===== src/rtl/rggen_apb_arbiter_pkg.sv =====
// rtl/rggen_apb_arbiter_pkg.sv - shared types and helpers for the APB arbiter
package rggen_apb_arbiter_pkg;

    typedef enum logic [1:0] {
        IDLE   = 2'd0,
        SETUP  = 2'd1,
        ACCESS = 2'd2
    } rggen_apb_arbiter_state_e;

    // Index/counter width that never collapses to zero bits.
    function automatic int clog2_min1(input int value);
        return (value <= 2) ? 1 : $clog2(value);
    endfunction

endpackage


===== src/rtl/rggen_round_robin_arbiter.sv =====
// rtl/rggen_round_robin_arbiter.sv - rotate-priority arbiter with last-grant pointer
module rggen_round_robin_arbiter
    import rggen_apb_arbiter_pkg::*;
#(
    parameter int REQUESTERS = 2,
    localparam int INDEX_WIDTH = clog2_min1(REQUESTERS)
) (
    input  logic                   i_clk,
    input  logic                   i_rst,
    input  logic [REQUESTERS-1:0]  i_request,
    input  logic                   i_update,
    output logic [REQUESTERS-1:0]  o_grant,
    output logic [INDEX_WIDTH-1:0] o_grant_index
);

    if (REQUESTERS == 1) begin : g_single
        logic unused_inputs;
        assign unused_inputs = ^{i_clk, i_rst, i_update};
        assign o_grant       = i_request;
        assign o_grant_index = '0;
    end else begin : g_multi
        logic [INDEX_WIDTH-1:0] last_grant_q;
        logic [INDEX_WIDTH-1:0] last_grant_d;

        // Search starts just after the last winner so it has lowest priority.
        always_comb begin
            logic [INDEX_WIDTH-1:0] idx;
            logic                   found;
            idx           = '0;
            found         = 1'b0;
            o_grant       = '0;
            o_grant_index = '0;
            for (int i = 1; i <= REQUESTERS; i++) begin
                idx = INDEX_WIDTH'((int'(last_grant_q) + i) % REQUESTERS);
                if (!found && i_request[idx]) begin
                    found          = 1'b1;
                    o_grant[idx]   = 1'b1;
                    o_grant_index  = idx;
                end
            end
        end

        // Pointer moves only when the grant is actually taken.
        always_comb begin
            last_grant_d = i_update ? o_grant_index : last_grant_q;
        end

        // Pointer register; resets so requester 0 wins first.
        always_ff @(posedge i_clk or posedge i_rst) begin
            if (i_rst) begin
                last_grant_q <= INDEX_WIDTH'(REQUESTERS - 1);
            end else begin
                last_grant_q <= last_grant_d;
            end
        end
    end

endmodule


===== src/rtl/rggen_apb_arbiter.sv =====
// rtl/rggen_apb_arbiter.sv - round-robin sharing of one APB slave port with watchdog
module rggen_apb_arbiter
    import rggen_apb_arbiter_pkg::*;
#(
    parameter int ADDRESS_WIDTH  = 8,
    parameter int BUS_WIDTH      = 32,
    parameter int REQUESTERS     = 2,
    parameter int TIMEOUT_CYCLES = 16
) (
    input  logic                     i_clk,
    input  logic                     i_rst,
    input  logic [REQUESTERS-1:0]    i_req_valid,
    input  logic [REQUESTERS-1:0]    i_req_write,
    input  logic [ADDRESS_WIDTH-1:0] i_req_address    [REQUESTERS],
    input  logic [BUS_WIDTH-1:0]     i_req_write_data [REQUESTERS],
    input  logic [BUS_WIDTH/8-1:0]   i_req_strobe     [REQUESTERS],
    output logic [REQUESTERS-1:0]    o_req_done,
    output logic [BUS_WIDTH-1:0]     o_req_read_data,
    output logic                     o_req_error,
    output logic                     o_psel,
    output logic                     o_penable,
    output logic                     o_pwrite,
    output logic [ADDRESS_WIDTH-1:0] o_paddr,
    output logic [BUS_WIDTH-1:0]     o_pwdata,
    output logic [BUS_WIDTH/8-1:0]   o_pstrb,
    input  logic                     i_pready,
    input  logic                     i_pslverr,
    input  logic [BUS_WIDTH-1:0]     i_prdata
);

    localparam int INDEX_WIDTH  = clog2_min1(REQUESTERS);
    localparam int STROBE_WIDTH = BUS_WIDTH / 8;
    localparam int COUNT_WIDTH  = clog2_min1(TIMEOUT_CYCLES + 1);
    localparam logic [COUNT_WIDTH-1:0] COUNT_LAST =
        COUNT_WIDTH'((TIMEOUT_CYCLES > 0) ? (TIMEOUT_CYCLES - 1) : 0);

    rggen_apb_arbiter_state_e state_q, state_d;
    logic [INDEX_WIDTH-1:0]   grant_index_q, grant_index_d;
    logic                     write_q, write_d;
    logic [ADDRESS_WIDTH-1:0] address_q, address_d;
    logic [BUS_WIDTH-1:0]     write_data_q, write_data_d;
    logic [STROBE_WIDTH-1:0]  strobe_q, strobe_d;
    logic [COUNT_WIDTH-1:0]   count_q, count_d;
    logic [REQUESTERS-1:0]    done_q, done_d;
    logic [BUS_WIDTH-1:0]     read_data_q, read_data_d;
    logic                     error_q, error_d;

    logic [REQUESTERS-1:0]    grant;
    logic [INDEX_WIDTH-1:0]   grant_index;
    logic                     grant_update;
    logic                     timeout_hit;

    assign grant_update = (state_q == IDLE) && (|i_req_valid);
    assign timeout_hit  = (TIMEOUT_CYCLES != 0) && (count_q == COUNT_LAST);

    rggen_round_robin_arbiter #(
        .REQUESTERS (REQUESTERS)
    ) u_arbiter (
        .i_clk         (i_clk),
        .i_rst         (i_rst),
        .i_request     (i_req_valid),
        .i_update      (grant_update),
        .o_grant       (grant),
        .o_grant_index (grant_index)
    );

    // Transfer sequencing: capture winner in IDLE, then SETUP, then ACCESS until ready or abort.
    always_comb begin
        state_d       = state_q;
        grant_index_d = grant_index_q;
        write_d       = write_q;
        address_d     = address_q;
        write_data_d  = write_data_q;
        strobe_d      = strobe_q;
        count_d       = count_q;
        done_d        = '0;
        read_data_d   = '0;
        error_d       = 1'b0;
        case (state_q)
            IDLE: begin
                if (|i_req_valid) begin
                    grant_index_d = grant_index;
                    for (int i = 0; i < REQUESTERS; i++) begin
                        if (grant[i]) begin
                            write_d      = i_req_write[i];
                            address_d    = i_req_address[i];
                            write_data_d = i_req_write_data[i];
                            strobe_d     = i_req_strobe[i];
                        end
                    end
                    state_d = SETUP;
                end
            end
            SETUP: begin
                count_d = '0;
                state_d = ACCESS;
            end
            ACCESS: begin
                if (i_pready) begin
                    done_d[grant_index_q] = 1'b1;
                    read_data_d           = write_q ? '0 : i_prdata;
                    error_d               = i_pslverr;
                    state_d               = IDLE;
                end else if (timeout_hit) begin
                    done_d[grant_index_q] = 1'b1;
                    error_d               = 1'b1;
                    state_d               = IDLE;
                end else begin
                    count_d = count_q + 1'b1;
                end
            end
            default: begin
                state_d = IDLE;
            end
        endcase
    end

    // All state, payload and response registers; async reset drops psel/penable at once.
    always_ff @(posedge i_clk or posedge i_rst) begin
        if (i_rst) begin
            state_q       <= IDLE;
            grant_index_q <= '0;
            write_q       <= 1'b0;
            address_q     <= '0;
            write_data_q  <= '0;
            strobe_q      <= '0;
            count_q       <= '0;
            done_q        <= '0;
            read_data_q   <= '0;
            error_q       <= 1'b0;
        end else begin
            state_q       <= state_d;
            grant_index_q <= grant_index_d;
            write_q       <= write_d;
            address_q     <= address_d;
            write_data_q  <= write_data_d;
            strobe_q      <= strobe_d;
            count_q       <= count_d;
            done_q        <= done_d;
            read_data_q   <= read_data_d;
            error_q       <= error_d;
        end
    end

    assign o_psel          = (state_q != IDLE);
    assign o_penable       = (state_q == ACCESS);
    assign o_pwrite        = write_q;
    assign o_paddr         = address_q;
    assign o_pwdata        = write_data_q;
    assign o_pstrb         = strobe_q;
    assign o_req_done      = done_q;
    assign o_req_read_data = read_data_q;
    assign o_req_error     = error_q;

endmodule


===== config.mk =====
export PLATFORM = ihp-sg13g2
export DESIGN_NAME = rggen_apb_arbiter
export DESIGN_NICKNAME = d
export VERILOG_FILES = /design/src/rtl/rggen_apb_arbiter_pkg.sv /design/src/rtl/rggen_round_robin_arbiter.sv /design/src/rtl/rggen_apb_arbiter.sv
export SDC_FILE = /design/constraint.sdc
export NUM_CORES = 1
export LEC_CHECK = 0
export BUFFER_PORTS_ARGS = -buffer_cell sg13g2_buf_2
export CAP_MARGIN = 20
export CORE_AREA = 20 20 155 158
export CTS_CLUSTER_DIAMETER = 30
export DETAILED_ROUTE_END_ITERATION = 8
export DIE_AREA = 0 0 175 178
export HOLD_SLACK_MARGIN = 0.02
export PLACE_DENSITY = 0.76
export REMOVE_ABC_BUFFERS = 1
export SLEW_MARGIN = 20
export SYNTH_ARGS = -nofsm -noshare
export SYNTH_HDL_FRONTEND = slang
export SYNTH_SLANG_ARGS = --single-unit

===== constraint.sdc =====
create_clock -name i_clk -period 2.05 [get_ports i_clk]
set_clock_uncertainty 0.05 [all_clocks]
set_input_delay 0.41 -clock i_clk [delete_from_list [all_inputs] [get_ports i_clk]]
set_output_delay 0.41 -clock i_clk [all_outputs]
set_load 0.03 [all_outputs]

==> results of run 1 <==
## cell usage after synthesis (4+ instances only)
library cell / count
a21oi_1: 4
a221oi_1: 49
a22oi_1: 45
and2_1: 78
buf_1: 25
buf_2: 12
buf_8: 4
dfrbpq_1: 89
inv_1: 56
nand2_1: 8
o21ai_1: 48
## report_power, final
part / internal [mW] / switching [mW]
sequential: 3.09 / 0.186
combinational: 0.715 / 1.32
clock: 0.598 / 0.429
total: 4.40 / 1.94
## sequential cells by signal, summed over array words and instances (netlist names)
| register | cells |
|---|---|
| count_q | 5 |
| grant_index_q | 1 |
| state_q | 2 |
| o_paddr | 8 |
| o_req_read_data | 32 |
| o_pwdata | 32 |
| o_req_done | 2 |
| u_arbiter.g_multi.last_grant_q | 1 |
| o_req_error | 1 |
| o_pwrite | 1 |
| o_pstrb | 4 |
## cell type report
class | count | share of cell area
clock buffers | 17 | 0.0380
clock inverters | 7 | 0.00370
inverters | 57 | 0.0303
multi-input cells | 256 | 0.260
flip-flops and latches | 89 | 0.423
repair buffers | 294 | 0.245
## critical path, stage by stage (launching register included)
cell and delay [ns]:
dfrbpq_1 0.18, buf_1 0.16, nand2b_2 0.11, inv_1 0.11, buf_2 0.15
## placed cells by master (no fill, tap or decap), drive strengths merged
cell type | synthesis | routed
nor2b | 2 | 2
or3 | 1 | 1
nand3b | 2 | 2
or2 | 3 | 3
dfrbpq | 89 | 89
a22oi | 45 | 45
a221oi | 49 | 49
a21o | 1 | 1
nor3 | 4 | 4
and2 | 78 | 78
nor4 | 2 | 2
nand3 | 1 | 1
nand2 | 8 | 8
nor2 | 3 | 3
o21ai | 48 | 48
nand2b | 4 | 4
buf | 43 | 311
and3 | 1 | 1
a21oi | 4 | 4
inv | 57 | 64
## worst min-delay path by stage
stage,endpoint,slack [ns],cells past startpoint
after detailed placement,o_paddr[3],0.24,2
after global placement,o_pwdata[12],0.23,2
final,o_req_read_data[5],0.17,2
after CTS,o_req_read_data[5],0.15,2
after floorplan,count_q[4],0.22,2
after global routing,o_req_read_data[5],0.13,2
## per-stage QoR
step / utilization / setup TNS (ns) / hold slack [ns] / cell area, sq um
CTS: 0.580 / 0 / 0.155 / 10300
floorplan: - / -13.88 / 0.216 / 7360
global placement: 0.556 / 0 / 0.233 / 9880
detailed placement: 0.556 / 0 / 0.237 / 9880
global route: 0.580 / 0 / 0.127 / 10300
finish: 0.580 / 0 / 0.172 / 10300
## metal layers
layer | track usage | up-vias | wire, um
Metal1 | - | 2190 | -
Metal2 | 0.204 | 1932 | 9850
Metal3 | 0.150 | 165 | 10200
Metal4 | 0 | 0 | 684
Metal5 | 0 | - | 0
## cell families after synthesis
family / Yosys count
AOI/OAI and AO/OA: 147
buffers and inverters: 100
and+or+nand+nor: 109
DFF: 89
==> impl_metrics.json, run 1 <==
{
  "detail-route-antenna-nets": 0,
  "die_x_um": 175,
  "rsz0062_at_grt": "false",
  "cts_tree": "done",
  "final_cells": 720,
  "io_buffer_count": 209,
  "max_freq_ghz": 0.668,
  "ys_ff_latch": 89,
  "dp_cells": 696,
  "routedWlPerCell_um": 28.8,
  "antenna_found_initial": 0,
  "p_total_mw": 6.34,
  "relSlewSlack": 0.908,
  "syn_to_final_growth_pct": 32.1,
  "clk_latency_ns": 0.33,
  "synth_cells": 445,
  "nets": 843,
  "dieHeight_um": 178,
  "cts_num_sinks": 89,
  "hold_viol": 0,
  "hp-class": "input port to flip-flop",
  "crit_type": "flip-flop to output pin",
  "period_share": 0.730,
  "grt_max_degree": 17,
  "synth_mux_area_frac": 0,
  "vias": 4287,
  "synth_flop_cell": "dfrbpq_1",
  "seq_area_frac_synth": 0.559,
  "status": "finished with violations",
  "fp.coreArea_sq_um": 17800,
  "end_kind": "output pin",
  "taps": 0,
  "dr.pass1.iters": 4,
  "synth-compound-area-share": 0.216,
  "num-fill-cells": 956,
  "grt_pass1_vias": 4268,
  "viasPerCell": 5.95,
  "cts-resized-gates": 0,
  "start_util": 0.439,
  "startpoint": "state_q[1]",
  "row_count": 35,
  "cp_max_fo": 8,
  "synthXorXnorAreaFrac": 0,
  "powerDensity_nw_per_um2": 615,
  "gp_congestion": 0.600,
  "worst_slack_ns": 0.553,
  "dp_hpwl_mm": 17.4,
  "setup_viol": 0,
  "worstMarginPinSlew_ns": 0.230,
  "yosys_warnings": 1,
  "register_area_sq_um": 4360,
  "totalWireLength_mm": 20.8,
  "drtIter0Drc": 247,
  "syn_area_sq_um": 7800,
  "hold_buffers": 0,
  "rr_endpoint": "o_req_read_data[4]",
  "avgSynthCellArea_sq_um": 17.5,
  "overflow": 0,
  "cts_setup_buffers": 0,
  "multiInputGateArea_sq_um": 2690,
  "worstPathArrival_ns": 1.04,
  "period_minus_slack_ns": 1.50,
  "cts_buffers": 17,
  "synth_comb_area_leader": "compound AO/OA/AOI/OAI gates",
  "worstHoldStart": "i_prdata[5]",
  "violations": "fanout limit",
  "critPathLaunchType": "flip-flop",
  "timing.rr.start": "state_q[1]",
  "track_usage": 0.0869,
  "remaining_drc_errors": 0,
  "synth_area_leaders": "dfrbpq_1 56%, a221oi_1 9.1%, and2_1 9.1%, a22oi_1 6.3%, o21ai_1 5.6%",
  "reg2regPathDepth": 6,
  "drv_slew": 0,
  "required_ns": 1.59,
  "regToRegSetupSlack_ns": 0.82,
  "clock_path_buffers": 2,
  "drv_fanout": 1,
  "yosys.area.top_type": "dfrbpq_1",
  "die_area_sq_um": 31200,
  "yosysTopAreaCellShare": 0.559,
  "h-tree-depth": 4,
  "diodes": 0,
  "grt_pass1_wl_mm": 30.1,
  "synthSimpleGateAreaFrac": 0.128,
  "clk_pin_slew_ns": 0.03,
  "cts-root-buf": "buf_4",
  "p_leak_nw": 536,
  "synth_cell_types": 27,
  "place_ws_ns": 0.571,
  "cap_violations": 0,
  "irDropWorstVdd_v": 0.0192,
  "cp-endpoint": "o_penable",
  "boundaryPins": 210,
  "drive_gt1_frac": 0.325
}
Power figures use the tool's default switching activity.
==> run 2: changes to the inputs <==
ABC_AREA = 1   (was not set)
CORE_AREA = 20 20 141 144   (was 20 20 155 158)
DIE_AREA = 0 0 161 164   (was 0 0 175 178)
PLACE_DENSITY = 0.81   (was 0.76)
clock period = 1.5 ns   (was 2.05 ns; I/O delays follow)
==> run 2 against run 1 <==
Non-clock buffer count decreased by 28. Via count decreased by 18%. Count of clock-buffer cells in the layout unchanged. Clock power increased by 37%. Die area decreased by 15%. Hold slack got worse by 0.11 ns. Final area decreased by 9.1%. The run still ends with fanout limit unresolved. Combinational power increased by 25%. Global-route usage increased by 0.20 points.
==> impl_metrics.json, run 2 <==
{
  "drtIter0Drc": 163,
  "syn_area_sq_um": 6750,
  "layout_commonest_cell": "buf_2",
  "period_share": 0.768,
  "yosys.area.top_type": "dfrbpq_1",
  "required_ns": 1.15,
  "p_int_mw": 5.95,
  "synth.most_common_cell": "dfrbpq_1",
  "irDropWorstVdd_v": 0.0203,
  "row_count": 32,
  "cap_violations": 0,
  "track_usage": 0.0890,
  "yosys_warnings": 1,
  "cp_cell_sequence": "inv_1 > nor2_2 > buf_2",
  "clk_pin_slew_ns": 0.04,
  "powerDensity_nw_per_um2": 897,
  "crit_path_max_incr_delay_ns": 0.19,
  "critPathTopFamily": "flip-flops",
  "hold_slack_ns": 0.0667,
  "top_layer": "Metal4",
  "status": "finished with violations",
  "final_cell_mix": "216 x buf_2, 89 x dfrbpq_1, 63 x inv_1, 56 x nand2_1, 49 x a21oi_1",
  "dr_wl_metal3_mm": 6.34,
  "routedWlPerCell_um": 27.2,
  "synth_cells": 379,
  "cts_tree": "done",
  "multiInputGateArea_sq_um": 1880,
  "synth_flop_cell": "dfrbpq_1",
  "io_buffer_count": 209,
  "remaining_drc_errors": 0,
  "grt_max_degree": 17,
  "cts_num_sinks": 89,
  "power_switching_mw": 2.45,
  "pwr-share-seq": 0.529,
  "critPathLaunchType": "flip-flop",
  "setup_viol": 0,
  "viasPerCell": 5.47,
  "yosysTopAreaCellShare": 0.646,
  "drv_slew": 0,
  "max_freq_ghz": 0.868,
  "cts_buffers": 17,
  "totalWireLength_mm": 17.6,
  "hp-class": "input port to flip-flop",
  "violations": "fanout limit",
  "cts_setup_buffers": 0,
  "nets": 768,
  "cts-root-buf": "buf_4",
  "register_area_sq_um": 4360,
  "dp_hpwl_mm": 14.9,
  "clk_latency_ns": 0.33,
  "grt_pass1_vias": 3601,
  "grt_pass1_wl_mm": 26.0,
  "vias": 3526,
  "worstMarginPinSlew_ns": 0.275,
  "detail-route-antenna-nets": 0,
  "ys_ff_latch": 89,
  "synthSimpleGateAreaFrac": 0.134,
  "hold_viol": 0,
  "die_area_sq_um": 26400,
  "syn_to_final_growth_pct": 38.9,
  "p_comb_frac": 0.303,
  "relSlewSlack": 0.890,
  "drv_fanout": 1,
  "cts-resized-gates": 0,
  "antenna_found_initial": 0,
  "synthXorXnorAreaFrac": 0,
  "dp_cells": 621,
  "num-fill-cells": 736,
  "place_ws_ns": 0.179,
  "drive_gt1_frac": 0.375,
  "end_kind": "output pin",
  "h-tree-depth": 4,
  "rsz0062_at_grt": "false",
  "path_buf_inv": 2,
  "wl_metal4_um": 471,
  "hold_buffers": 0,
  "period_minus_slack_ns": 1.15,
  "synth_area_leaders": "dfrbpq_1 65%, a22oi_1 7.2%, a21oi_1 6.6%, nand2_1 6.0%, nor2b_1 4.6%",
  "p_leak_nw": 391,
  "synth-compound-area-share": 0.145,
  "synthTopCellsByCount": "89 x dfrbpq_1, 56 x inv_1, 56 x nand2_1, 49 x a21oi_1, 45 x a22oi_1",
  "crit_type": "flip-flop to output pin",
  "fp.coreArea_sq_um": 14600,
  "synth_comb_area_leader": "compound AO/OA/AOI/OAI gates",
  "worst_slack_ns": 0.348,
  "slowest_stage": "dfrbpq_1",
  "wl_metal2_mm": 10.8,
  "dieHeight_um": 164,
  "start_util": 0.463,
  "cp_max_fo": 5,
  "synth_cell_types": 18,
  "clock_path_buffers": 2,
  "taps": 0,
  "avgSynthCellArea_sq_um": 17.8,
  "overflow": 0,
  "boundaryPins": 210,
  "seq_area_frac_synth": 0.646,
  "diodes": 0,
  "gp_congestion": 0.598,
  "die_x_um": 161,
  "dr.pass1.iters": 5,
  "clock_power_share": 0.168,
  "final_cells": 645,
  "worstPathArrival_ns": 0.80,
  "synth_mux_area_frac": 0,
  "p_sw_frac": 0.291
}
-- run 2: per-layer routing --
metal / GRT usage / vias up
Metal1: - / 1834
Metal2: 0.261 / 1606
Metal3: 0.115 / 86
Metal4: 0 / 0
Metal5: 0 / -
-- run 2: layout make-up --
class	count	share of cell area
clock buffers	17	0.0418
flip-flops and latches	89	0.465
repair buffers	266	0.255
multi-input cells	209	0.201
inverters	57	0.0333
clock inverters	7	0.00407
-- run 2: final timing paths --
kind / start / end / slack (ns) / cells past startpoint
max: state_q[1] / o_penable / 0.35 / 3
min: i_prdata[22] / o_req_read_data[22] / 0.07 / 2
max reg2reg: u_arbiter.g_multi.last_grant_q / o_pwdata[25] / 0.36 / 6
min reg2reg: grant_index_q / o_req_done[0] / 0.23 / 1
max in group asynchronous: i_rst / o_req_read_data[3] / 0.73 / 4
min in group asynchronous: i_rst / o_req_read_data[13] / 0.29 / 2
-- run 2: power groups by stage --
stage / clock network, mW / registers (mW) / logic [mW]
3_5_place_dp: 0 / 4.48 / 2.56
3_3_place_gp: 0 / 4.46 / 2.48
4_1_cts: 1.44 / 4.45 / 2.56
5_1_grt: 1.52 / 4.50 / 2.76
2_1_floorplan: 0 / 5.07 / 1.02
6_report: 1.41 / 4.45 / 2.55
-- run 2: per-stage QoR --
stage / utilization / instance area, sq um / power [mW] / TNS (ns)
after global placement: 0.614 / 8940 / 6.94 / 0
after detailed placement: 0.614 / 8940 / 7.04 / 0
after floorplan: - / 6550 / 6.09 / -119.95
after global routing: 0.643 / 9370 / 8.78 / 0
final: 0.643 / 9370 / 8.40 / 0
after CTS: 0.643 / 9370 / 8.45 / 0
-- run 2: cell families (layout without fill, tap and decap cells) --
kind of cell	after synthesis	count (layout)
AND/OR/NAND/NOR	111	111
AO/OA/AOI/OAI	98	98
buffers and inverters	81	347
flip-flops	89	89
==> run 3: changes to the inputs <==
CORE_AREA = 20 20 148 151   (was 20 20 141 144)
DIE_AREA = 0 0 168 171   (was 0 0 161 164)
PLACE_DENSITY = 0.76   (was 0.81)
clock period = 1 ns   (was 1.5 ns; I/O delays follow)
==> run 3 against run 2 <==
The run ends with fanout limit, setup timing unresolved. Sequential cell count did not move. Wire length up 30%. Die area rose by 8.8%. Clock power rose by 52%. Utilization up 15 points. Combinational power rose by 140%. Critical endpoint unchanged.
==> impl_metrics.json, run 3 (synthesis gave the netlist of run 2 again) <==
{
  "crit_type": "flip-flop to output pin",
  "clk_pin_slew_ns": 0.04,
  "drive_gt1_frac": 0.438,
  "antenna_found_initial": 0,
  "final_cell_mix": "220 x buf_2, 104 x dlygate4sd3_1, 88 x dfrbpq_1, 62 x inv_1, 56 x nand2_1",
  "clock_path_buffers": 2,
  "io_buffer_count": 209,
  "use_metal3": 0.122,
  "slowest_stage": "dfrbpq_2",
  "syn_to_final_growth_pct": 86.6,
  "hold_viol": 0,
  "drtIter0Drc": 263,
  "h-tree-depth": 4,
  "die_area_sq_um": 28700,
  "grt_max_degree": 17,
  "dp_hpwl_mm": 15.4,
  "fp.coreArea_sq_um": 15900,
  "crit_path_max_incr_delay_ns": 0.20,
  "routedWlPerCell_um": 29.4,
  "place_ws_ns": -0.107,
  "grt.busiest_layer": "Metal2",
  "final_cells": 776,
  "hold_slack_ns": 0.0308,
  "critPathLaunchType": "flip-flop",
  "worstPathArrival_ns": 0.81,
  "dr.pass1.iters": 4,
  "grt_pass1_wl_mm": 30.6,
  "metal2_usage": 0.283,
  "dp_cells": 638,
  "cts_buffers": 17,
  "relSlewSlack": 0.908,
  "num-fill-cells": 574,
  "worst_slack_ns": -0.0618,
  "worstMarginPinSlew_ns": 0.231,
  "violations": "fanout limit, setup timing",
  "gp_congestion": 0.581,
  "powerDensity_nw_per_um2": 1190,
  "taps": 0,
  "overflow": 0,
  "rsz0062_at_grt": "true",
  "end_kind": "output pin",
  "cts_num_sinks": 89,
  "cts_tree": "done",
  "status": "finished with violations",
  "cap_violations": 0,
  "irDropWorstVdd_v": 0.0215,
  "setup_tns_ns": -0.431,
  "drv_slew": 0,
  "viasPerCell": 5.50,
  "remaining_drc_errors": 0,
  "totalWireLength_mm": 22.8,
  "nets": 899,
  "cp_max_fo": 4,
  "row_count": 33,
  "cts-root-buf": "buf_4",
  "period_share": 1.06,
  "layout_commonest_cell": "buf_2",
  "hp-class": "input port to flip-flop",
  "detail-route-antenna-nets": 0,
  "period_minus_slack_ns": 1.06,
  "p_leak_nw": 363,
  "start_util": 0.424,
  "drv_fanout": 1,
  "boundaryPins": 210,
  "diodes": 0,
  "track_usage": 0.0968,
  "setup_viol": 28,
  "dieHeight_um": 171,
  "required_ns": 0.75,
  "die_x_um": 168,
  "clk_latency_ns": 0.33,
  "grt_pass1_vias": 4089,
  "max_freq_ghz": 0.942,
  "grt_util_metal4": 0.00388,
  "cp_cell_sequence": "buf_2 > nor2_2 > buf_8",
  "vias": 4269,
  "p_total_mw": 15.0
}
[run 3: final cells by class]
type / instances / area, sq um / area share
multi-input combinational: 209 / 2100 / 0.167
inverter: 57 / 321 / 0.0255
timing repair buffer: 397 / 5380 / 0.427
clock inverter: 7 / 38.1 / 0.00303
sequential: 89 / 4360 / 0.346
clock buffer: 17 / 392 / 0.0311
[run 3: metrics by stage]
stage                     area (sq um)  utilization
after global routing             12600        0.791
after CTS                        11300        0.710
after detailed placement          9440        0.593
after floorplan                   6550            -
final                            12600        0.791
after global placement            9430        0.592
[run 3: power breakdown]
group / switching, mW / internal (mW)
sequential: 0.381 / 6.33
combinational: 3.00 / 3.15
clock: 0.921 / 1.23
[run 3: worst paths after layout]
kind	from	depth (start not counted)	endpoint	slack, ns
worst min register to register	grant_index_q	1	o_req_done[0]	0.24
min in group asynchronous	i_rst	2	o_req_read_data[27]	0.16
worst max-delay path	state_q[0]	3	o_penable	-0.06
worst min-delay path	i_req_write_data[53]	3	o_pwdata[21]	0.03
max in group asynchronous	i_rst	5	count_q[2]	0.23
worst max register to register	state_q[1]	8	o_pstrb[2]	-0.06
[run 3: what timing repair did]
action	in CTS	in global routing
setup buffers	3	7
gates resized for setup	7	103
hold buffers	84	20
endpoints found under the hold margin	78	20
pin swaps	2	33
setup endpoints to repair	8	72
[run 3: worst max-delay path: cells and delay by family, from the launching register on]
kind	cells	cell delay [ns]
buf+inv	2	0.19
simple gates	1	0.10
flops	1	0.20
[run 3: routing by layer]
| metal | vias to the layer above | wire length [um] |
|---|---|---|
| Metal1 | 2105 | - |
| Metal4 | 0 | 1190 |
| Metal5 | - | 0 |
| Metal2 | 1993 | 13900 |
| Metal3 | 171 | 7710 |
